This design was run with a modified .lib file in place of the original IHP SG13G2 PDK's. Gate delays, capacitances and power were changed (see the excerpt below), so these are not the results of the original IHP SG13G2. The PDK's .lef, .gds and wire RC files are unchanged.

==> src/rtl/uart_pkg.sv <==
// Shared types and helpers for the UART word receiver.
// Holds the bit-FSM states and baud-counter sizing.
package uart_pkg;

  typedef enum logic [1:0] {
    IDLE,
    START,
    DATA,
    STOP
  } bit_state_t;

  function automatic int cycles_per_bit(
    input int clk_freq,
    input int bit_rate
  );
    return clk_freq / bit_rate;
  endfunction

  function automatic int cnt_width(
    input int clk_freq,
    input int bit_rate
  );
    return $clog2(cycles_per_bit(clk_freq, bit_rate));
  endfunction

endpackage

==> src/rtl/uart_word_rx_if.sv <==
// Word output handshake of the UART word receiver.
// master drives word_valid_o/word_o, slave drives word_ready_i.
interface uart_word_rx_if;
  logic        word_valid_o;
  logic        word_ready_i;
  logic [31:0] word_o;

  modport master (
    output word_valid_o,
    output word_o,
    input  word_ready_i
  );

  modport slave (
    input  word_valid_o,
    input  word_o,
    output word_ready_i
  );
endinterface

==> src/rtl/uart_byte_rx.sv <==
// 8N1 byte receiver: rx synchronizer, bit FSM, baud counter.
// Ports: clk, rst_n, rx in; byte_valid, byte_data, frame_error, idle out.
module uart_byte_rx
  import uart_pkg::*;
#(
  parameter int CLK_FREQ = 25000000,
  parameter int BIT_RATE = 9600
) (
  input  logic       clk,
  input  logic       rst_n,
  input  logic       rx,
  output logic       byte_valid,
  output logic [7:0] byte_data,
  output logic       frame_error,
  output logic       idle
);

  localparam int CPB = cycles_per_bit(CLK_FREQ, BIT_RATE);
  localparam int CW  = cnt_width(CLK_FREQ, BIT_RATE);
  localparam logic [CW-1:0] HALF_M1 = CW'(CPB / 2 - 1);
  localparam logic [CW-1:0] FULL_M1 = CW'(CPB - 1);

  logic          s1;
  logic          s2;
  logic          prev;
  bit_state_t    st;
  logic [CW-1:0] cnt;
  logic [2:0]    idx;
  logic [7:0]    sr;

  assign idle = (st == IDLE);

  // prev makes IDLE wait for a high-to-low edge, so a line
  // still low after a bad stop bit does not re-trigger.
  always_ff @(posedge clk or negedge rst_n) begin
    if (!rst_n) begin
      s1          <= 1'b1;
      s2          <= 1'b1;
      prev        <= 1'b1;
      st          <= IDLE;
      cnt         <= '0;
      idx         <= '0;
      sr          <= '0;
      byte_valid  <= 1'b0;
      byte_data   <= '0;
      frame_error <= 1'b0;
    end else begin
      s1          <= rx;
      s2          <= s1;
      prev        <= s2;
      byte_valid  <= 1'b0;
      frame_error <= 1'b0;
      unique case (st)
        IDLE: begin
          if (!s2 && prev) begin
            st  <= START;
            cnt <= HALF_M1;
          end
        end
        START: begin
          if (cnt == '0) begin
            if (s2) begin
              st <= IDLE;
            end else begin
              st  <= DATA;
              cnt <= FULL_M1;
              idx <= '0;
            end
          end else begin
            cnt <= cnt - 1'b1;
          end
        end
        DATA: begin
          if (cnt == '0) begin
            sr  <= {s2, sr[7:1]};
            cnt <= FULL_M1;
            idx <= idx + 1'b1;
            if (idx == 3'd7) st <= STOP;
          end else begin
            cnt <= cnt - 1'b1;
          end
        end
        STOP: begin
          if (cnt == '0) begin
            st <= IDLE;
            if (s2) begin
              byte_valid <= 1'b1;
              byte_data  <= sr;
            end else begin
              frame_error <= 1'b1;
            end
          end else begin
            cnt <= cnt - 1'b1;
          end
        end
        default: st <= IDLE;
      endcase
    end
  end

endmodule

==> src/rtl/uart_word_rx.sv <==
// UART word receiver: packs WORD_SIZE_BY bytes MSB first.
// Ports: clk, rst_n, rx, wif (master), error/timeout/overrun pulses.
module uart_word_rx
  import uart_pkg::*;
#(
  parameter int CLK_FREQ     = 25000000,
  parameter int BIT_RATE     = 9600,
  parameter int WORD_SIZE_BY = 4,
  parameter int TIMEOUT_BITS = 20
) (
  input  logic           clk,
  input  logic           rst_n,
  input  logic           rx,
  uart_word_rx_if.master wif,
  output logic           frame_error_o,
  output logic           timeout_o,
  output logic           overrun_o
);

  localparam int CPB   = cycles_per_bit(CLK_FREQ, BIT_RATE);
  localparam int LIMIT = TIMEOUT_BITS * CPB;

  logic        byte_valid;
  logic [7:0]  byte_data;
  logic        frame_error;
  logic        idle;

  logic [2:0]  cnt;
  logic [23:0] shift;
  logic [31:0] tcnt;
  logic [31:0] word_q;
  logic        vld;
  logic [23:0] base;
  logic [31:0] next_word;
  logic        last;

  uart_byte_rx #(
    .CLK_FREQ(CLK_FREQ),
    .BIT_RATE(BIT_RATE)
  ) u_byte (
    .clk        (clk),
    .rst_n      (rst_n),
    .rx         (rx),
    .byte_valid (byte_valid),
    .byte_data  (byte_data),
    .frame_error(frame_error),
    .idle       (idle)
  );

  assign wif.word_valid_o = vld;
  assign wif.word_o       = word_q;
  assign frame_error_o    = frame_error;

  // First byte of a word starts from a clean shift register,
  // which also keeps unused upper bytes at zero.
  assign base      = (cnt == 3'd0) ? 24'd0 : shift;
  assign next_word = {base, byte_data};
  assign last      = (cnt == 3'(WORD_SIZE_BY - 1));

  always_ff @(posedge clk or negedge rst_n) begin
    if (!rst_n) begin
      cnt       <= '0;
      shift     <= '0;
      tcnt      <= '0;
      word_q    <= '0;
      vld       <= 1'b0;
      timeout_o <= 1'b0;
      overrun_o <= 1'b0;
    end else begin
      timeout_o <= 1'b0;
      overrun_o <= 1'b0;
      if (vld && wif.word_ready_i) vld <= 1'b0;
      if (byte_valid) begin
        tcnt  <= '0;
        shift <= next_word[23:0];
        if (last) begin
          cnt <= '0;
          if (!vld || wif.word_ready_i) begin
            word_q <= next_word;
            vld    <= 1'b1;
          end else begin
            overrun_o <= 1'b1;
          end
        end else begin
          cnt <= cnt + 1'b1;
        end
      end else if (frame_error) begin
        cnt  <= '0;
        tcnt <= '0;
      end else if (!idle || cnt == 3'd0) begin
        tcnt <= '0;
      end else if (TIMEOUT_BITS != 0) begin
        if (tcnt == 32'(LIMIT - 1)) begin
          timeout_o <= 1'b1;
          cnt       <= '0;
          shift     <= '0;
          tcnt      <= '0;
        end else begin
          tcnt <= tcnt + 1'b1;
        end
      end
    end
  end

endmodule

==> src/flat_wrapper.sv <==
// flat-port wrapper written by rule: the top's interface ports become plain ports
module uart_word_rx_flat import uart_pkg::*;
#(
  parameter int CLK_FREQ     = 25000000,
  parameter int BIT_RATE     = 9600,
  parameter int WORD_SIZE_BY = 4,
  parameter int TIMEOUT_BITS = 20
)
  (clk, rst_n, rx, frame_error_o, timeout_o, overrun_o, wif_word_valid_o, wif_word_o, wif_word_ready_i);
  uart_word_rx_if wif_i ();
  input  logic clk;
  input  logic rst_n;
  input  logic rx;
  output logic frame_error_o;
  output logic timeout_o;
  output logic overrun_o;
  output wire logic [$bits(wif_i.word_valid_o)-1:0] wif_word_valid_o;
  output wire logic [$bits(wif_i.word_o)-1:0] wif_word_o;
  input wire logic [$bits(wif_i.word_ready_i)-1:0] wif_word_ready_i;
  assign wif_word_valid_o = wif_i.word_valid_o;
  assign wif_word_o = wif_i.word_o;
  assign wif_i.word_ready_i = wif_word_ready_i;
  uart_word_rx #(.CLK_FREQ(CLK_FREQ), .BIT_RATE(BIT_RATE), .WORD_SIZE_BY(WORD_SIZE_BY), .TIMEOUT_BITS(TIMEOUT_BITS)) u_core (.clk(clk), .rst_n(rst_n), .rx(rx), .wif(wif_i), .frame_error_o(frame_error_o), .timeout_o(timeout_o), .overrun_o(overrun_o));
endmodule
==> config.mk <==
export PLATFORM = ihp-sg13g2
export DESIGN_NAME = uart_word_rx_flat
export DESIGN_NICKNAME = d
export VERILOG_FILES = /design/src/rtl/uart_pkg.sv /design/src/rtl/uart_word_rx_if.sv /design/src/rtl/uart_byte_rx.sv /design/src/rtl/uart_word_rx.sv /design/src/flat_wrapper.sv
export SDC_FILE = /design/constraint.sdc
export NUM_CORES = 1
export LEC_CHECK = 0
export ABC_AREA = 1
export ABC_CLOCK_PERIOD_IN_PS = 2630
export BUFFER_PORTS_ARGS = -buffer_cell sg13g2_buf_2
export CAP_MARGIN = 5
export CORE_UTILIZATION = 45
export DETAILED_ROUTE_END_ITERATION = 16
export LIB_FILES = /design/modified/sg13g2_stdcell_typ_1p20V_25C.lib
export PLACE_DENSITY = 0.73
export SKIP_CTS_REPAIR_TIMING = 1
export SLEW_MARGIN = 15
export SYNTH_ARGS = -nofsm -noshare
export SYNTH_HDL_FRONTEND = slang
export SYNTH_HIERARCHICAL = 1
export SYNTH_SLANG_ARGS = --single-unit
==> constraint.sdc <==
create_clock -name clk -period 2.63 [get_ports clk]
set_input_delay 0.263 -clock clk [delete_from_list [all_inputs] [get_ports clk]]
set_output_delay 0.263 -clock clk [all_outputs]
set_load 0.1 [all_outputs]
==> ihp-sg13g2_excerpts/config.mk <==
# Excerpt of ihp-sg13g2/config.mk
# A value set with ?= is a default, which the design's own settings replace.
export DONT_USE_CELLS += \
sg13g2_lgcp_1 \
sg13g2_sighold \
sg13g2_slgcp_1 \
sg13g2_dfrbp_2
export IO_PLACER_V ?= Metal2
export IO_PLACER_H ?= Metal3
export CORE_MARGIN ?= 17.5
export PLACE_DENSITY ?= 0.65
export MIN_ROUTING_LAYER    ?= Metal2
export MAX_ROUTING_LAYER    ?= Metal5
==> ihp-sg13g2_excerpts/tech.lef <==
# Excerpt of ihp-sg13g2/lef/sg13g2_tech.lef
LAYER Metal2
  TYPE ROUTING ;
  DIRECTION VERTICAL ;
  PITCH 0.48 ;
  WIDTH 0.20 ;
END Metal2
LAYER Metal3
  TYPE ROUTING ;
  DIRECTION HORIZONTAL ;
  PITCH 0.42 ;
  WIDTH 0.20 ;
END Metal3
LAYER Metal4
  TYPE ROUTING ;
  DIRECTION VERTICAL ;
  PITCH 0.48 ;
  WIDTH 0.20 ;
END Metal4
LAYER Metal5
  TYPE ROUTING ;
  DIRECTION HORIZONTAL ;
  PITCH 0.42 ;
  WIDTH 0.20 ;
END Metal5
# Excerpt of ihp-sg13g2/lef/sg13g2_stdcell.lef
SITE CoreSite
  CLASS CORE ;
  SIZE 0.48 BY 3.78 ;
END CoreSite
==> ihp-sg13g2_excerpts/setRC.tcl <==
# Excerpt of ihp-sg13g2/setRC.tcl
# kohm/um and pF/um, for estimates until the routed wires are extracted.
set_layer_rc -layer Metal2 -resistance 2.53519E-03 -capacitance 1.69121E-04
set_layer_rc -layer Metal3 -resistance 1.54329E-03 -capacitance 1.82832E-04
set_layer_rc -layer Metal4 -resistance 6.31424E-04 -capacitance 1.66454E-04
set_layer_rc -layer Metal5 -resistance 6.84051E-04 -capacitance 8.57431E-05
set_wire_rc -signal -resistance 2.07259E-03 -capacitance 1.73072E-04
set_wire_rc -clock -resistance 2.48603E-03 -capacitance 1.44812E-04
==> ihp-sg13g2_excerpts/modified/cells.lib <==
/* modified .lib: these are not the original PDK's values */
/* An excerpt, not the whole library; the values are the modified ones that the flow read. It holds,
   for a selection of cell families, the type with the most total area after synthesis of the first
   run. Some cells of the worst setup path after synthesis of the first run are included. Some of
   that path's arcs have their delay table, with only the index points near the path's slews and
   loads. The other tables are samples, cut to their first index points. Other cells, attributes and
   tables are omitted. */
/* /design/modified/sg13g2_stdcell_typ_1p20V_25C.lib (modified) */
library (sg13g2_stdcell_typ_1p20V_25C) {
  delay_model : table_lookup;
  capacitive_load_unit (1,pf);
  leakage_power_unit : "1pW";
  time_unit : "1ns";
  voltage_unit : "1V";
  input_threshold_pct_fall : 50;
  input_threshold_pct_rise : 50;
  nom_voltage : 1.2;
  output_threshold_pct_fall : 50;
  output_threshold_pct_rise : 50;
  slew_lower_threshold_pct_fall : 20;
  slew_lower_threshold_pct_rise : 20;
  slew_upper_threshold_pct_fall : 80;
  slew_upper_threshold_pct_rise : 80;
  power_lut_template (POWER_7x7ds1) {
    variable_1 : input_transition_time;
    variable_2 : total_output_net_capacitance;
  }
  lu_table_template (TIMING_DELAY_7x7ds1) {
    variable_1 : input_net_transition;
    variable_2 : total_output_net_capacitance;
  }
  power_lut_template (passive_POWER_7x1ds1) {
    variable_1 : input_transition_time;
  }
  cell (sg13g2_a22oi_1) {
    area : 10.8486;
    cell_leakage_power : 108.315;
    pin (Y) {
      direction : "output";
      function : "!((A1*A2)+(B1*B2))";
      timing () {
        related_pin : "A1";
        timing_sense : negative_unate;
        timing_type : combinational;
        cell_rise (TIMING_DELAY_7x7ds1) {
          index_1 ("0.0186, 0.0966");
          index_2 ("0.001, 0.0234, 0.039");
          values ( \
            "0.045964, 0.157717, 0.23438", \
            "0.0697238, 0.186028, 0.263007" \
          );
        }
      }
    }
    pin (A1) {
      direction : "input";
      capacitance : 0.00245185;
    }
    pin (A2) {
      direction : "input";
      capacitance : 0.0024456;
    }
    pin (B1) {
      direction : "input";
      capacitance : 0.00239992;
    }
    pin (B2) {
      direction : "input";
      capacitance : 0.00238216;
    }
  }
  cell (sg13g2_and3_1) {
    area : 12.7008;
    cell_leakage_power : 76.2642;
    pin (X) {
      direction : "output";
      function : "(A*B*C)";
      timing () {
        related_pin : "A";
        timing_sense : positive_unate;
        timing_type : combinational;
        cell_rise (TIMING_DELAY_7x7ds1) {
          index_1 ("0.0186, 0.0966");
          index_2 ("0.001, 0.0234");
          values ( \
            "0.0584353, 0.10758", \
            "0.079105, 0.128582" \
          );
        }
      }
    }
    pin (A) {
      direction : "input";
      capacitance : 0.00240893;
    }
    pin (B) {
      direction : "input";
      capacitance : 0.00238869;
    }
    pin (C) {
      direction : "input";
      capacitance : 0.00239636;
    }
  }
  cell (sg13g2_buf_1) {
    area : 7.2576;
    cell_leakage_power : 84.9441;
    pin (X) {
      direction : "output";
      function : "A";
      timing () {
        related_pin : "A";
        timing_sense : positive_unate;
        timing_type : combinational;
        cell_rise (TIMING_DELAY_7x7ds1) {
          index_1 ("0.0186, 0.0966, 0.174");
          index_2 ("0.001, 0.0234");
          values ( \
            "0.0447308, 0.103784", \
            "0.0746769, 0.134305", \
            "0.0934092, 0.153701" \
          );
        }
      }
    }
    pin (A) {
      direction : "input";
      capacitance : 0.00221812;
    }
  }
  cell (sg13g2_dfrbpq_1) {
    area : 48.9888;
    cell_leakage_power : 408.413;
    pin (Q) {
      direction : "output";
      function : "IQ";
      timing () {
        related_pin : "CLK";
        timing_sense : non_unate;
        timing_type : rising_edge;
        cell_rise (TIMING_DELAY_7x7ds1) {
          index_1 ("0.0186, 0.0966, 0.174");
          index_2 ("0.001, 0.0234");
          values ( \
            "0.110982, 0.157305", \
            "0.137657, 0.184388", \
            "0.155882, 0.202527" \
          );
        }
      }
    }
    pin (CLK) {
      direction : "input";
      capacitance : 0.00243732;
      internal_power () {
        rise_power (passive_POWER_7x1ds1) {
          index_1 ("0.0186, 0.0966, 0.174");
          values ( \
            "0.0109363, 0.0105539, 0.01058" \
          );
        }
      }
    }
    pin (D) {
      direction : "input";
      capacitance : 0.00124927;
    }
    pin (RESET_B) {
      direction : "input";
      capacitance : 0.00447626;
    }
    ff (IQ,IQN) {
      clear : "RESET_B'";
      clocked_on : "CLK";
      next_state : "D";
    }
  }
  cell (sg13g2_inv_1) {
    area : 5.4432;
    cell_leakage_power : 28.9815;
    pin (Y) {
      direction : "output";
      function : "!(A)";
      timing () {
        related_pin : "A";
        timing_sense : negative_unate;
        timing_type : combinational;
        cell_rise (TIMING_DELAY_7x7ds1) {
          index_1 ("0.0186, 0.0966");
          index_2 ("0.001, 0.0234, 0.039");
          values ( \
            "0.0180969, 0.0747093, 0.112761", \
            "0.0350534, 0.112094, 0.151661" \
          );
        }
      }
      internal_power () {
        related_pin : "A";
        rise_power (POWER_7x7ds1) {
          index_1 ("0.0186, 0.0966, 0.174");
          index_2 ("0.001, 0.0234, 0.039");
          values ( \
            "0.00133617, 0.00171823, 0.00171297", \
            "0.00133577, 0.00150555, 0.00157301", \
            "0.00149723, 0.00145653, 0.00149728" \
          );
        }
      }
    }
    pin (A) {
      direction : "input";
      capacitance : 0.00255203;
    }
  }
  cell (sg13g2_mux2_1) {
    area : 18.144;
    cell_leakage_power : 100.999;
    pin (X) {
      direction : "output";
      function : "(!S*A0)+(S*A1)";
      timing () {
        related_pin : "A0";
        timing_sense : positive_unate;
        timing_type : combinational;
        cell_rise (TIMING_DELAY_7x7ds1) {
          index_1 ("0.0186, 0.0966");
          index_2 ("0.001, 0.0234, 0.039");
          values ( \
            "0.0800954, 0.151691, 0.196694", \
            "0.1161, 0.188033, 0.233133" \
          );
        }
      }
    }
    pin (A0) {
      direction : "input";
      capacitance : 0.00255811;
    }
    pin (A1) {
      direction : "input";
      capacitance : 0.00265384;
    }
    pin (S) {
      direction : "input";
      capacitance : 0.00464629;
    }
  }
  cell (sg13g2_nand2_2) {
    area : 10.8864;
    cell_leakage_power : 86.7213;
    pin (Y) {
      direction : "output";
      function : "!(A*B)";
      timing () {
        related_pin : "A";
        timing_sense : negative_unate;
        timing_type : combinational;
        cell_fall (TIMING_DELAY_7x7ds1) {
          index_1 ("0.0186, 0.0966, 0.174");
          index_2 ("0.001, 0.0468");
          values ( \
            "0.0313677, 0.14519", \
            "0.0549905, 0.19197", \
            "0.0683191, 0.232603" \
          );
        }
      }
    }
    pin (A) {
      direction : "input";
      capacitance : 0.00424963;
    }
    pin (B) {
      direction : "input";
      capacitance : 0.00434198;
    }
  }
  cell (sg13g2_nor2_1) {
    area : 7.2576;
    cell_leakage_power : 43.9495;
    pin (Y) {
      direction : "output";
      function : "!(A+B)";
      timing () {
        related_pin : "B";
        timing_sense : negative_unate;
        timing_type : combinational;
        cell_fall (TIMING_DELAY_7x7ds1) {
          index_1 ("0.0186, 0.0966");
          index_2 ("0.001, 0.0234, 0.039");
          values ( \
            "0.0149183, 0.0501436, 0.0735835", \
            "0.0293736, 0.0814511, 0.10689" \
          );
        }
      }
      internal_power () {
        related_pin : "B";
        rise_power (POWER_7x7ds1) {
          index_1 ("0.0186, 0.0966, 0.174");
          index_2 ("0.001, 0.0234, 0.039");
          values ( \
            "0.00124528, 0.00147819, 0.00147959", \
            "0.00119877, 0.00133699, 0.00135679", \
            "0.00128468, 0.00132466, 0.00133527" \
          );
        }
      }
    }
    pin (A) {
      direction : "input";
      capacitance : 0.00252376;
    }
    pin (B) {
      direction : "input";
      capacitance : 0.00242282;
    }
  }
  cell (sg13g2_nor2b_2) {
    area : 12.7008;
    pin (Y) {
      direction : "output";
      function : "!(A+!B_N)";
      timing () {
        related_pin : "A";
        timing_sense : negative_unate;
        timing_type : combinational;
        cell_rise (TIMING_DELAY_7x7ds1) {
          index_1 ("0.0186, 0.0966");
          index_2 ("0.001, 0.0468, 0.078");
          values ( \
            "0.0208909, 0.113504, 0.174823", \
            "0.0348876, 0.137525, 0.198939" \
          );
        }
      }
    }
    pin (A) {
      direction : "input";
      capacitance : 0.00470747;
    }
    pin (B_N) {
      direction : "input";
      capacitance : 0.00222479;
    }
  }
  cell (sg13g2_o21ai_1) {
    area : 9.072;
    cell_leakage_power : 58.2544;
    pin (Y) {
      direction : "output";
      function : "!((A1+A2)*B1)";
      timing () {
        related_pin : "A1";
        timing_sense : negative_unate;
        timing_type : combinational;
        cell_rise (TIMING_DELAY_7x7ds1) {
          index_1 ("0.0186, 0.0966");
          index_2 ("0.001, 0.0234");
          values ( \
            "0.0701836, 0.234808", \
            "0.100116, 0.268834" \
          );
        }
      }
    }
    pin (A1) {
      direction : "input";
      capacitance : 0.00323669;
    }
    pin (A2) {
      direction : "input";
      capacitance : 0.00320698;
    }
    pin (B1) {
      direction : "input";
      capacitance : 0.00308124;
    }
  }
  cell (sg13g2_xnor2_1) {
    area : 14.5152;
    cell_leakage_power : 122.703;
    pin (Y) {
      direction : "output";
      function : "!(A^B)";
      timing () {
        related_pin : "A";
        timing_sense : non_unate;
        timing_type : combinational;
        cell_rise (TIMING_DELAY_7x7ds1) {
          index_1 ("0.0186, 0.0966, 0.174");
          index_2 ("0.001, 0.0234");
          values ( \
            "0.0397092, 0.136083", \
            "0.0598146, 0.159566", \
            "0.0723045, 0.179848" \
          );
        }
      }
    }
    pin (A) {
      direction : "input";
      capacitance : 0.00618397;
    }
    pin (B) {
      direction : "input";
      capacitance : 0.00559714;
    }
  }
}
Results with the modified .lib:
======== The excerpt's cells in the synthesized netlist of the first run ========
cells by type
  library cell                   count  area (µm²)
  dfrbpq_1                       132    6466.5
  nor2_1                         122    885.4
  inv_1                          121    658.6
  mux2_1                         24     435.5
  a22oi_1                        25     271.2
  and3_1                         10     127.0
  xnor2_1                        8      116.1
  nand2_2                        9      98.0
  buf_1                          13     94.3
  o21ai_1                        2      18.1
  nor2b_2                        1      12.7
  types not in the excerpt (15)  163    1701.9
  all cells                      630    10885.5

======== Slew, load and delay along the worst setup path after synthesis of the first run ========
OpenSTA, ideal clock, no wires.
start of the path
  path kind ............................... flip-flop to flip-flop
  clock arrival at the launching flip-flop .. 0.0000 ns
arc by arc
  library cell  timing arc  edge in and out  input slew (ns)  fanout  output load (pF)  cell delay (ns)
  dfrbpq_1      CLK to Q    rise to rise     0.0000           3       0.0093            0.1218
  nand2_2       A to Y      rise to fall     0.0348           3       0.0093            0.0578
  nor4_2        D to Y      fall to rise     0.0482           4       0.0119            0.0935
  nand2_2       A to Y      rise to fall     0.1099           3       0.0093            0.0830
  nor4_2        D to Y      fall to rise     0.0624           3       0.0093            0.0858
  nand2_2       A to Y      rise to fall     0.0966           3       0.0093            0.0798
  nor4_2        D to Y      fall to rise     0.0601           3       0.0093            0.0853
  nand2_2       A to Y      rise to fall     0.0965           2       0.0070            0.0727
  nor4_2        D to Y      fall to rise     0.0531           4       0.0115            0.0930
  nand2_2       A to Y      rise to fall     0.1101           1       0.0044            0.0680
  nor4_2        D to Y      fall to rise     0.0479           3       0.0093            0.0827
  nand2_2       A to Y      rise to fall     0.0977           3       0.0115            0.0866
  nor4_2        D to Y      fall to rise     0.0667           1       0.0025            0.0587
  nor2_1        B to Y      rise to fall     0.0599           1       0.0046            0.0296
  nor2b_2       A to Y      fall to rise     0.0202           1       0.0012            0.0217
at the end point
  arrival time ............................ 1.1199 ns
  required time ........................... 2.5485 ns
  setup slack ............................. 1.4285 ns

Results with the modified .lib:
==> flow_results.xml, run 1 <==
<?xml version="1.0" encoding="UTF-8"?>
<metrics>
  <group name="outcome">
    <metric name="status" unit="">finished with violations</metric>
    <metric name="failed_checks" unit="">max-fanout violations</metric>
  </group>
  <group name="hold_path">
    <metric name="worstHoldPathCells" unit="">2</metric>
    <metric name="worst_min_path_class" unit="">in -&gt; reg</metric>
    <metric name="hold_start" unit="">rx</metric>
  </group>
  <group name="job">
    <metric name="max_cap_violations" unit="">0</metric>
  </group>
  <group name="drt">
    <metric name="wl_per_cell" unit="um">23.06</metric>
    <metric name="post_drt_via_cell_ratio" unit="">5.908</metric>
    <metric name="metal2Wirelength" unit="mm">9.907</metric>
    <metric name="routed-wl-metal3" unit="mm">7.028</metric>
    <metric name="top_layer_used" unit="">Metal5</metric>
    <metric name="first_iter_violations" unit="">173</metric>
    <metric name="drc" unit="">0</metric>
    <metric name="dr_total_vias" unit="">4443</metric>
    <metric name="totalWireLength" unit="mm">17.34</metric>
    <metric name="drtAntennaViolNets" unit="">0</metric>
    <metric name="drtPass1Iterations" unit="">4</metric>
    <metric name="wl_metal4" unit="um">393</metric>
  </group>
  <group name="timing">
    <metric name="final_hold_viols" unit="">0</metric>
    <metric name="period_needed" unit="ps">1445</metric>
    <metric name="fin_worst_hold_slack" unit="ps">38.25</metric>
    <metric name="worst_max_slew_margin_expressed_relative_to_the_limit" unit="%">89.88</metric>
    <metric name="timing.final.crit_share" unit="%">54.94</metric>
    <metric name="setup-violations-final" unit="">0</metric>
    <metric name="fin_worst_skew" unit="ps">10.88</metric>
    <metric name="timing_max_transition_violations_final" unit="">0</metric>
    <metric name="worst_slew_pin_slew" unit="ps">253.8</metric>
    <metric name="rsz0062_at_grt" unit="">no</metric>
    <metric name="fin_setup_tns" unit="ps">0</metric>
    <metric name="drv_fanout" unit="">1</metric>
    <metric name="timing.fmax" unit="GHz">0.6921</metric>
    <metric name="postLayoutSetupSlackWorst" unit="ps">1185</metric>
  </group>
  <group name="placement">
    <metric name="dp_worst_setup_slack" unit="ps">1227</metric>
    <metric name="io_buffers" unit="">39</metric>
    <metric name="dp_hpwl" unit="mm">12.36</metric>
    <metric name="gp_routability_congestion" unit="">0.4528</metric>
  </group>
  <group name="setup_path">
    <metric name="cp_slowest_stage_delay" unit="ps">130</metric>
    <metric name="critical_path.reg2reg.startpoint" unit="">u_core/tcnt[1]$_DFF_PN0_</metric>
    <metric name="critical_path_depth" unit="">14</metric>
    <metric name="worstSetupStartpoint" unit="">u_core/tcnt[1]$_DFF_PN0_</metric>
    <metric name="worst_setup_path_start_kind" unit="">flip-flop</metric>
    <metric name="timing.critical_path.slowest_stage_cell" unit="">dfrbpq_1</metric>
    <metric name="path_cells" unit="">nand2_2, nor4_2, nand2_2, nor4_2, nand2_2, nor4_2, nand2_2, nor4_2, nand2_2, nor4_2, nand2_2, nor4_2, nor2_1, nor2b_2</metric>
    <metric name="critical_path.endpoint_type" unit="">flip-flop</metric>
    <metric name="timing.critical_path.arrival" unit="ps">1680</metric>
    <metric name="worstPathBufferInverterCount" unit="">0</metric>
    <metric name="timing.critical_path.required" unit="ps">2870</metric>
    <metric name="path_delay_family" unit="">simple AND/OR/NAND/NOR gates</metric>
    <metric name="worstSetupPathType" unit="">reg -&gt; reg</metric>
    <metric name="r2r.worst_path.cells" unit="">14</metric>
    <metric name="crit_path_max_fanout" unit="">4</metric>
  </group>
  <group name="cts">
    <metric name="max_buffers_root_to_sink" unit="">3</metric>
    <metric name="cts_tree" unit="">done</metric>
    <metric name="clk-insertion-delay-late" unit="ps">320</metric>
    <metric name="cts.root.buffer_cell" unit="">buf_8</metric>
    <metric name="ctsHtreeMaxLevel" unit="">5</metric>
    <metric name="cts.clk_slew.worst_paths" unit="ps">20</metric>
    <metric name="cts.sinks" unit="">132</metric>
    <metric name="clock_buffers_created_by_tritoncts" unit="">49</metric>
  </group>
  <group name="global_routing">
    <metric name="pin_count_of_the_biggest_net_entering_global_routing" unit="">17</metric>
    <metric name="grt_pass1_wl" unit="mm">28.55</metric>
    <metric name="grtUsageTotal" unit="%">6.585</metric>
    <metric name="antenna_found_initial" unit="">0</metric>
    <metric name="grt-ovfl-total" unit="">0</metric>
    <metric name="first_global_vias" unit="">4631</metric>
  </group>
  <group name="logic_synthesis">
    <metric name="ys.warnings.count" unit="">5</metric>
    <metric name="synthesis.area" unit="sq mm">0.01089</metric>
    <metric name="syn_avg_cell_area" unit="sq um">17.28</metric>
    <metric name="synthesis.instances" unit="">630</metric>
    <metric name="number_of_nets_produced_by_synthesis" unit="">634</metric>
    <metric name="ys.flop_type" unit="">dfrbpq_1</metric>
    <metric name="synth_sequential_area_ratio" unit="%">59.41</metric>
    <metric name="postSynthRegisterBits" unit="">132</metric>
    <metric name="synth_cell_types" unit="">26</metric>
  </group>
  <group name="die">
    <metric name="design.core.area" unit="sq mm">0.02344</metric>
    <metric name="row_count" unit="">40</metric>
    <metric name="initial_utilization" unit="%">46.44</metric>
    <metric name="pin_count" unit="">40</metric>
    <metric name="die_height" unit="um">190.5</metric>
    <metric name="fp.dieArea" unit="sq mm">0.03630</metric>
    <metric name="tap_cells" unit="">0</metric>
    <metric name="chipWidth" unit="um">190.5</metric>
  </group>
  <group name="power_and_ir_drop">
    <metric name="fin_total_pwr" unit="mW">5.205</metric>
    <metric name="vdd.ir_drop.worst" unit="mV">2.803</metric>
    <metric name="power_per_cell_area" unit="mW/mm^2">400.9</metric>
    <metric name="power.static_leakage" unit="nW">508.5</metric>
  </group>
  <group name="final_layout">
    <metric name="count_of_nets_after_finishing" unit="">754</metric>
    <metric name="antenna_fix_cells" unit="">0</metric>
    <metric name="signed_area_change_from_the_synthesized_netlist_to_the_final_layout" unit="%">19.27</metric>
    <metric name="share_of_cells_above_drive_strength_1" unit="%">16.89</metric>
  </group>
</metrics>
-- cell usage after synthesis, types with 8 or more instances --
cell type / number / share of area, %
a22oi_1: 25 / 2.5
nand2_2: 9 / 0.90
buf_1: 13 / 0.87
and3_1: 10 / 1.2
xnor2_1: 8 / 1.1
mux2_1: 24 / 4.0
nor4_2: 13 / 2.6
a21oi_1: 29 / 2.4
nand2_1: 11 / 0.73
dfrbpq_1: 132 / 59
nor2_1: 122 / 8.1
nor2b_1: 28 / 2.3
nor3_1: 39 / 3.3
nor4_1: 15 / 1.5
inv_1: 121 / 6.1
-- layout make-up --
type | instances | area, sq um
clock buffer | 53 | 1540
fill | 1224 | 10460
inverter | 123 | 673.1
multi-input combinational | 359 | 3614
sequential | 132 | 6467
timing repair buffer | 85 | 689.5
-- state kept, by name, summed over array words and instances, names as in the netlist, 2 cells and up --
name                     flops
u_core/cnt                   3
u_core/shift                24
u_core/tcnt                 32
u_core/u_byte/byte_data      8
u_core/u_byte/cnt           12
u_core/u_byte/idx            3
u_core/u_byte/sr             8
u_core/u_byte/st             2
u_core/wif.word_o           32
-- path summary, 6_finish.rpt --
kind                                                          end  slack [ps]
worst max-delay path                    u_core/tcnt[31]$_DFF_PN0_        1190
worst min-delay path                   u_core/u_byte/s1$_DFF_PN1_          40
worst max register to register          u_core/tcnt[31]$_DFF_PN0_        1190
worst min register to register         u_core/u_byte/s2$_DFF_PN1_         130
max in group asynchronous               u_core/tcnt[15]$_DFF_PN0_        1780
min in group asynchronous       u_core/wif.word_o[23]$_DFFE_PN0P_         110
-- worst reg2reg max path, stage delays in order, from the launching register on --
cell and delay, ps:
dfrbpq_1 130, nand2_2 80, nor4_2 120, nand2_2 100
nor4_2 110, nand2_2 100, nor4_2 100, nand2_2 80
nor4_2 110, nand2_2 80, nor4_2 100, nand2_2 110
nor4_2 70, nor2_1 30, nor2b_2 30
-- kinds of logic (layout without fill, tap and decap cells) --
kind of cell / after synthesis / count (layout) / share of synthesized area (%)
AND/OR/NAND/NOR: 270 / 270 / 22.94
AO/OA/AOI/OAI: 57 / 57 / 5.192
flip-flops: 132 / 132 / 59.41
multiplexers: 24 / 24 / 4.000
buffers and inverters: 139 / 261 / 7.401
XOR/XNOR: 8 / 8 / 1.067
-- metrics by stage --
stage | util [%] | instances | cell area (sq um)
detailed placement | 48.82 | 699 | 11440
CTS | 55.39 | 752 | 12980
finish | 55.39 | 752 | 12980
floorplan | - | 630 | 10890
global route | 55.39 | 752 | 12980
global placement | 48.82 | 699 | 11440
-- cell usage in the layout (no fill, tap or decap), drive strengths merged --
cell	instances
buf	138
dfrbpq	132
nor2	127
inv	123
nor3	43
a21oi	29
nor2b	29
nor4	28
a22oi	25
mux2	24
nand2	20
and3	10
xnor2	8
and2	7
nand3	5
o21ai	2
nand4	1
a21o	1
-- layer usage --
metal	vias up	global-route usage, %
Metal1	2374	-
Metal2	1998	17.42
Metal3	69	9.731
Metal4	2	0.03686
Metal5	-	0
-- power by group --
part	switching, mW	internal (mW)	total, mW
registers	0.0969	2.98	3.08
logic	0.286	0.140	0.426
clock network	0.697	1.00	1.70
(Power assumes the default switching activity.)
==> run 2: changes to the inputs <==
--- a/config.mk
+++ b/config.mk
@@ -6,7 +6,7 @@
 export NUM_CORES = 1
 export LEC_CHECK = 0
 export ABC_AREA = 1
-export ABC_CLOCK_PERIOD_IN_PS = 2630
+export ABC_CLOCK_PERIOD_IN_PS = 1400
 export BUFFER_PORTS_ARGS = -buffer_cell sg13g2_buf_2
 export CAP_MARGIN = 5
 export CORE_UTILIZATION = 45
==> constraint.sdc (replaced) <==
create_clock -name clk -period 1.4 [get_ports clk]
set_input_delay 0.14 -clock clk [delete_from_list [all_inputs] [get_ports clk]]
set_output_delay 0.14 -clock clk [all_outputs]
set_load 0.1 [all_outputs]
Results with the modified .lib:
==> flow_results.xml, run 2 (same netlist as run 1, synthesis figures left out) <==
<?xml version="1.0" encoding="UTF-8"?>
<metrics>
  <group name="outcome">
    <metric name="status" unit="">finished with violations</metric>
    <metric name="failed_checks" unit="">max-fanout violations, negative setup slack</metric>
  </group>
  <group name="power_and_ir_drop">
    <metric name="comb_power_share" unit="%">8.1</metric>
    <metric name="power_per_cell_area" unit="mW/mm^2">733.9</metric>
    <metric name="pwr-share-seq" unit="%">59.2</metric>
    <metric name="power.static_leakage" unit="nW">497.5</metric>
    <metric name="switching_fraction" unit="%">20.68</metric>
    <metric name="vdd.ir_drop.worst" unit="mV">8.953</metric>
    <metric name="share_clk_of_total_power" unit="%">32.7</metric>
    <metric name="internal_cell_power" unit="mW">7.753</metric>
    <metric name="p_sw" unit="mW">2.021</metric>
  </group>
  <group name="die">
    <metric name="fp.dieArea" unit="sq mm">0.03630</metric>
    <metric name="tap_cells" unit="">0</metric>
    <metric name="pin_count" unit="">40</metric>
    <metric name="design.core.area" unit="sq mm">0.02344</metric>
    <metric name="chipWidth" unit="um">190.5</metric>
    <metric name="initial_utilization" unit="%">46.44</metric>
    <metric name="row_count" unit="">40</metric>
    <metric name="die_height" unit="um">190.5</metric>
  </group>
  <group name="drt">
    <metric name="drc" unit="">0</metric>
    <metric name="first_iter_violations" unit="">218</metric>
    <metric name="drtPass1Iterations" unit="">4</metric>
    <metric name="dr_total_vias" unit="">4658</metric>
    <metric name="totalWireLength" unit="mm">17.76</metric>
    <metric name="drtAntennaViolNets" unit="">0</metric>
    <metric name="top_layer_used" unit="">Metal5</metric>
    <metric name="wl_metal4" unit="um">395</metric>
    <metric name="post_drt_via_cell_ratio" unit="">5.941</metric>
    <metric name="routed-wl-metal3" unit="mm">7.406</metric>
    <metric name="metal2Wirelength" unit="mm">9.956</metric>
    <metric name="wl_per_cell" unit="um">22.65</metric>
  </group>
  <group name="global_routing">
    <metric name="grtUsageTotal" unit="%">6.510</metric>
    <metric name="grt_pass1_wl" unit="mm">28.13</metric>
    <metric name="pin_count_of_the_biggest_net_entering_global_routing" unit="">17</metric>
    <metric name="first_global_vias" unit="">4607</metric>
    <metric name="grt-ovfl-total" unit="">0</metric>
    <metric name="antenna_found_initial" unit="">0</metric>
  </group>
  <group name="timing">
    <metric name="setup-violations-final" unit="">5</metric>
    <metric name="timing.final.crit_share" unit="%">103.4</metric>
    <metric name="final_hold_viols" unit="">0</metric>
    <metric name="fin_worst_skew" unit="ps">10.52</metric>
    <metric name="rsz0062_at_grt" unit="">yes</metric>
    <metric name="worst_slew_pin_slew" unit="ps">233.9</metric>
    <metric name="timing.fmax" unit="GHz">0.6905</metric>
    <metric name="postLayoutSetupSlackWorst" unit="ps">-48.30</metric>
    <metric name="fin_worst_hold_slack" unit="ps">137.1</metric>
    <metric name="drv_fanout" unit="">1</metric>
    <metric name="period_needed" unit="ps">1448</metric>
    <metric name="worst_max_slew_margin_expressed_relative_to_the_limit" unit="%">90.67</metric>
    <metric name="timing_max_transition_violations_final" unit="">0</metric>
  </group>
  <group name="final_layout">
    <metric name="signed_area_change_from_the_synthesized_netlist_to_the_final_layout" unit="%">22.35</metric>
    <metric name="final_common_cell" unit="">dfrbpq_1</metric>
    <metric name="count_of_nets_after_finishing" unit="">786</metric>
    <metric name="layout_common_cells" unit="">131 x dfrbpq_1, 121 x inv_1, 121 x nor2_1</metric>
    <metric name="finalInstanceArea" unit="sq mm">0.01332</metric>
    <metric name="share_of_cells_above_drive_strength_1" unit="%">18.24</metric>
    <metric name="antenna_fix_cells" unit="">0</metric>
    <metric name="layout.core_utilization" unit="%">56.82</metric>
  </group>
  <group name="cts">
    <metric name="cts.sinks" unit="">132</metric>
    <metric name="cts.clk_slew.worst_paths" unit="ps">20</metric>
    <metric name="max_buffers_root_to_sink" unit="">3</metric>
    <metric name="clk-insertion-delay-late" unit="ps">320</metric>
    <metric name="cts_tree" unit="">done</metric>
    <metric name="clock_buffers_created_by_tritoncts" unit="">49</metric>
    <metric name="ctsHtreeMaxLevel" unit="">5</metric>
    <metric name="cts.root.buffer_cell" unit="">buf_8</metric>
  </group>
  <group name="placement">
    <metric name="io_buffers" unit="">39</metric>
    <metric name="gp_routability_congestion" unit="">0.4475</metric>
    <metric name="dp_hpwl" unit="mm">12.38</metric>
    <metric name="area_post_placement" unit="sq mm">0.01150</metric>
  </group>
  <group name="setup_path">
    <metric name="critical_path.endpoint_type" unit="">flip-flop</metric>
    <metric name="crit_path_max_fanout" unit="">3</metric>
    <metric name="timing.critical_path.required" unit="ps">1630</metric>
    <metric name="timing.critical_path.arrival" unit="ps">1680</metric>
    <metric name="worstSetupPathType" unit="">reg -&gt; reg</metric>
    <metric name="worst_setup_path_start_kind" unit="">flip-flop</metric>
    <metric name="r2r.worst_path.cells" unit="">15</metric>
  </group>
  <group name="hold_path">
    <metric name="worst_min_path_class" unit="">reg -&gt; reg</metric>
    <metric name="worstHoldPathCells" unit="">0</metric>
  </group>
  <group name="job">
    <metric name="max_cap_violations" unit="">0</metric>
  </group>
</metrics>
==> run 2: metal layers <==
metal	global-route usage [%]	vias to the layer above
Metal5	0	-
Metal4	0.1352	2
Metal3	9.721	92
Metal2	16.99	2120
Metal1	-	2444
==> run 2: power groups by stage <==
stage | clock, mW | sequential, mW | combinational (mW)
after detailed placement | 0 | 5.81 | 0.784
after global placement | 0 | 5.80 | 0.744
after global routing | 3.43 | 5.82 | 0.924
final | 3.20 | 5.78 | 0.795
after floorplan | 0 | 5.75 | 0.570
after CTS | 3.24 | 5.78 | 0.796
==> run 2: worst max-delay path, stage by stage, from the launching register on <==
cell      delay (ps)
dfrbpq_1         130
nand2_2           60
nor4_2           120
inv_1             60
nor4_2           130
nand2_2           80
nor4_2           130
nand2_2          110
nor4_2           100
nand2_2           70
nor4_2            90
nand2_2           80
nor4_2           100
nor2b_1           40
nor2_1            50
nor2b_2           20
==> run 2: final timing paths <==
kind	from	slack, ps	endpoint
worst max-delay path	u_core/tcnt[1]$_DFF_PN0_	-50	u_core/tcnt[31]$_DFF_PN0_
worst min-delay path	u_core/u_byte/s1$_DFF_PN1_	140	u_core/u_byte/s2$_DFF_PN1_
worst max register to register	u_core/tcnt[1]$_DFF_PN0_	-50	u_core/tcnt[31]$_DFF_PN0_
worst min register to register	u_core/u_byte/s1$_DFF_PN1_	140	u_core/u_byte/s2$_DFF_PN1_
max in group asynchronous	rst_n	590	u_core/u_byte/cnt[11]$_DFFE_PN0P_
min in group asynchronous	rst_n	340	u_core/wif.word_o[31]$_DFFE_PN0P_
==> run 2: area by class of cell <==
cell class	instances	area, sq um
Sequential cell	132	6468
Fill cell	1220	10120
Timing Repair Buffer	117	961.6
Inverter	123	673.1
Multi-Input combinational cell	359	3676
Clock buffer	53	1540
==> run 2: through the flow <==
stage | instances | power [mW] | TNS (ps) | setup slack (ps)
floorplan | 630 | 6.322 | 0 | 198.5
global placement | 706 | 6.542 | 0 | 77.33
detailed placement | 706 | 6.596 | -22.24 | -22.24
CTS | 759 | 9.819 | -38.07 | -38.07
global route | 784 | 10.17 | -1198 | -140.0
finish | 784 | 9.775 | -124.5 | -48.30
==> run 3: changes to the inputs <==
--- a/config.mk
+++ b/config.mk
@@ -10,9 +10,11 @@
 export BUFFER_PORTS_ARGS = -buffer_cell sg13g2_buf_2
 export CAP_MARGIN = 5
 export CORE_UTILIZATION = 45
+export CTS_CLUSTER_SIZE = 6
 export DETAILED_ROUTE_END_ITERATION = 16
 export LIB_FILES = /design/modified/sg13g2_stdcell_typ_1p20V_25C.lib
 export PLACE_DENSITY = 0.73
+export RECOVER_POWER = 50
 export SKIP_CTS_REPAIR_TIMING = 1
 export SLEW_MARGIN = 15
 export SYNTH_ARGS = -nofsm -noshare
Results with the modified .lib:
==> flow_results.xml, run 3 (same netlist as run 1, synthesis figures left out) <==
<?xml version="1.0" encoding="UTF-8"?>
<metrics>
  <group name="outcome">
    <metric name="status" unit="">finished with violations</metric>
    <metric name="failed_checks" unit="">max-fanout violations, negative setup slack</metric>
  </group>
  <group name="timing">
    <metric name="worst_max_slew_margin_expressed_relative_to_the_limit" unit="%">84.63</metric>
    <metric name="timing.final.crit_share" unit="%">103.6</metric>
    <metric name="worst_slew_pin_slew" unit="ps">385.4</metric>
    <metric name="final_hold_viols" unit="">0</metric>
    <metric name="period_needed" unit="ps">1451</metric>
    <metric name="fin_worst_skew" unit="ps">6.987</metric>
    <metric name="timing_max_transition_violations_final" unit="">0</metric>
    <metric name="rsz0062_at_grt" unit="">yes</metric>
    <metric name="setup-violations-final" unit="">5</metric>
    <metric name="fin_setup_tns" unit="ps">-113.4</metric>
    <metric name="timing.fmax" unit="GHz">0.6892</metric>
    <metric name="drv_fanout" unit="">1</metric>
    <metric name="postLayoutSetupSlackWorst" unit="ps">-50.89</metric>
  </group>
  <group name="setup_path">
    <metric name="cp_slowest_stage_delay" unit="ps">130</metric>
    <metric name="path_cells" unit="">nand2_2, nor4_2, inv_1, nor4_2, nand2_2, nor4_2, nand2_2, nor4_2, nand2_2, nor4_2, nand2_2, nor4_2, nor2b_1, nor2_1, nor2b_2</metric>
    <metric name="timing.critical_path.required" unit="ps">1630</metric>
    <metric name="worstSetupPathType" unit="">reg -&gt; reg</metric>
    <metric name="worst_setup_path_start_kind" unit="">flip-flop</metric>
    <metric name="cp_common_cell" unit="">nor4_2</metric>
    <metric name="timing.critical_path.arrival" unit="ps">1680</metric>
    <metric name="timing.critical_path.slowest_stage_cell" unit="">dfrbpq_1</metric>
    <metric name="critical_path.endpoint_type" unit="">flip-flop</metric>
    <metric name="path_delay_family" unit="">simple AND/OR/NAND/NOR gates</metric>
    <metric name="worstPathBufferInverterCount" unit="">1</metric>
    <metric name="crit_path_max_fanout" unit="">3</metric>
  </group>
  <group name="drt">
    <metric name="routed-wl-metal3" unit="mm">7.393</metric>
    <metric name="post_drt_via_cell_ratio" unit="">5.921</metric>
    <metric name="metal2Wirelength" unit="mm">9.925</metric>
    <metric name="drtPass1Iterations" unit="">4</metric>
    <metric name="dr_total_vias" unit="">4642</metric>
    <metric name="wl_per_cell" unit="um">22.65</metric>
    <metric name="totalWireLength" unit="mm">17.76</metric>
    <metric name="drtAntennaViolNets" unit="">0</metric>
    <metric name="drc" unit="">0</metric>
    <metric name="first_iter_violations" unit="">241</metric>
    <metric name="wl_metal4" unit="um">419</metric>
  </group>
  <group name="cts">
    <metric name="ctsHtreeMaxLevel" unit="">5</metric>
    <metric name="cts_tree" unit="">done</metric>
    <metric name="max_buffers_root_to_sink" unit="">3</metric>
    <metric name="cts.sinks" unit="">132</metric>
    <metric name="cts.root.buffer_cell" unit="">buf_8</metric>
    <metric name="clock_buffers_created_by_tritoncts" unit="">49</metric>
    <metric name="clk-insertion-delay-late" unit="ps">320</metric>
    <metric name="cts.clk_slew.worst_paths" unit="ps">20</metric>
  </group>
  <group name="final_layout">
    <metric name="antenna_fix_cells" unit="">0</metric>
    <metric name="finalInstanceArea" unit="sq mm">0.01329</metric>
    <metric name="layout.core_utilization" unit="%">56.69</metric>
    <metric name="layout_common_cells" unit="">131 x dfrbpq_1, 121 x inv_1, 121 x nor2_1</metric>
    <metric name="count_of_nets_after_finishing" unit="">786</metric>
    <metric name="signed_area_change_from_the_synthesized_netlist_to_the_final_layout" unit="%">22.07</metric>
    <metric name="final_common_cell" unit="">dfrbpq_1</metric>
    <metric name="share_of_cells_above_drive_strength_1" unit="%">16.07</metric>
    <metric name="final_cells" unit="">784</metric>
  </group>
  <group name="placement">
    <metric name="gp_routability_congestion" unit="">0.4475</metric>
    <metric name="area_post_placement" unit="sq mm">0.01150</metric>
    <metric name="post-place-cells" unit="">706</metric>
    <metric name="dp_hpwl" unit="mm">12.38</metric>
    <metric name="io_buffers" unit="">39</metric>
    <metric name="dp_worst_setup_slack" unit="ps">-22.24</metric>
  </group>
  <group name="die">
    <metric name="fp.dieArea" unit="sq mm">0.03630</metric>
    <metric name="tap_cells" unit="">0</metric>
    <metric name="pin_count" unit="">40</metric>
    <metric name="die_height" unit="um">190.5</metric>
    <metric name="initial_utilization" unit="%">46.44</metric>
    <metric name="row_count" unit="">40</metric>
    <metric name="design.core.area" unit="sq mm">0.02344</metric>
    <metric name="chipWidth" unit="um">190.5</metric>
  </group>
  <group name="power_and_ir_drop">
    <metric name="power.static_leakage" unit="nW">496.4</metric>
    <metric name="power_per_cell_area" unit="mW/mm^2">735.3</metric>
    <metric name="vdd.ir_drop.worst" unit="mV">8.925</metric>
  </group>
  <group name="job">
    <metric name="max_cap_violations" unit="">0</metric>
  </group>
  <group name="global_routing">
    <metric name="grt-ovfl-total" unit="">0</metric>
    <metric name="antenna_found_initial" unit="">0</metric>
    <metric name="grtUsageTotal" unit="%">6.510</metric>
    <metric name="pin_count_of_the_biggest_net_entering_global_routing" unit="">17</metric>
    <metric name="first_global_vias" unit="">4607</metric>
    <metric name="grt_pass1_wl" unit="mm">28.13</metric>
  </group>
  <group name="hold_path">
    <metric name="worst_min_path_class" unit="">reg -&gt; reg</metric>
  </group>
</metrics>
## run 3: per-stage QoR
stage / power, mW / hold slack, ps
2_1_floorplan: 6.322 / 128.9
3_3_place_gp: 6.542 / 131.2
3_5_place_dp: 6.596 / 132.8
4_1_cts: 9.819 / -102.5
5_1_grt: 10.17 / 142.5
6_report: 9.771 / 136.2
## run 3: worst paths after layout
kind                                                 start                           endpoint  slack, ps  cells after the start
min in group asynchronous                            rst_n  u_core/wif.word_o[31]$_DFFE_PN0P_        410                      2
worst max register to register    u_core/tcnt[1]$_DFF_PN0_          u_core/tcnt[31]$_DFF_PN0_        -50                     15
worst min-delay path            u_core/u_byte/s1$_DFF_PN1_         u_core/u_byte/s2$_DFF_PN1_        140                      0
max in group asynchronous                            rst_n  u_core/u_byte/cnt[11]$_DFFE_PN0P_        410                      5
worst min register to register  u_core/u_byte/s1$_DFF_PN1_         u_core/u_byte/s2$_DFF_PN1_        140                      0
worst max-delay path              u_core/tcnt[1]$_DFF_PN0_          u_core/tcnt[31]$_DFF_PN0_        -50                     15
## run 3: final cells by class
type	count	area, sq um
clock buffers	53	1540
fillers	1231	10150
inverters	123	673.1
multi-input cells	359	3676
flip-flops and latches	132	6468
repair buffers	117	930.8
## run 3: where the power goes
group / internal [mW] / switching [mW]
clock: 1.89 / 1.31
sequential: 5.60 / 0.180
combinational: 0.266 / 0.529
## run 3: worst register-to-register path: cells and delay by family, from the launching register on
kind          cells  stage delay [ps]
flops             1              130
buf+inv           1               60
simple gates     14             1180
## run 3: metal layers
layer	global-route usage [%]	vias to the layer above	share of wire, %
Metal5	0	-	0.096
Metal2	16.99	2112	56
Metal1	-	2447	-
Metal3	9.721	79	42
Metal4	0.1352	4	2.4
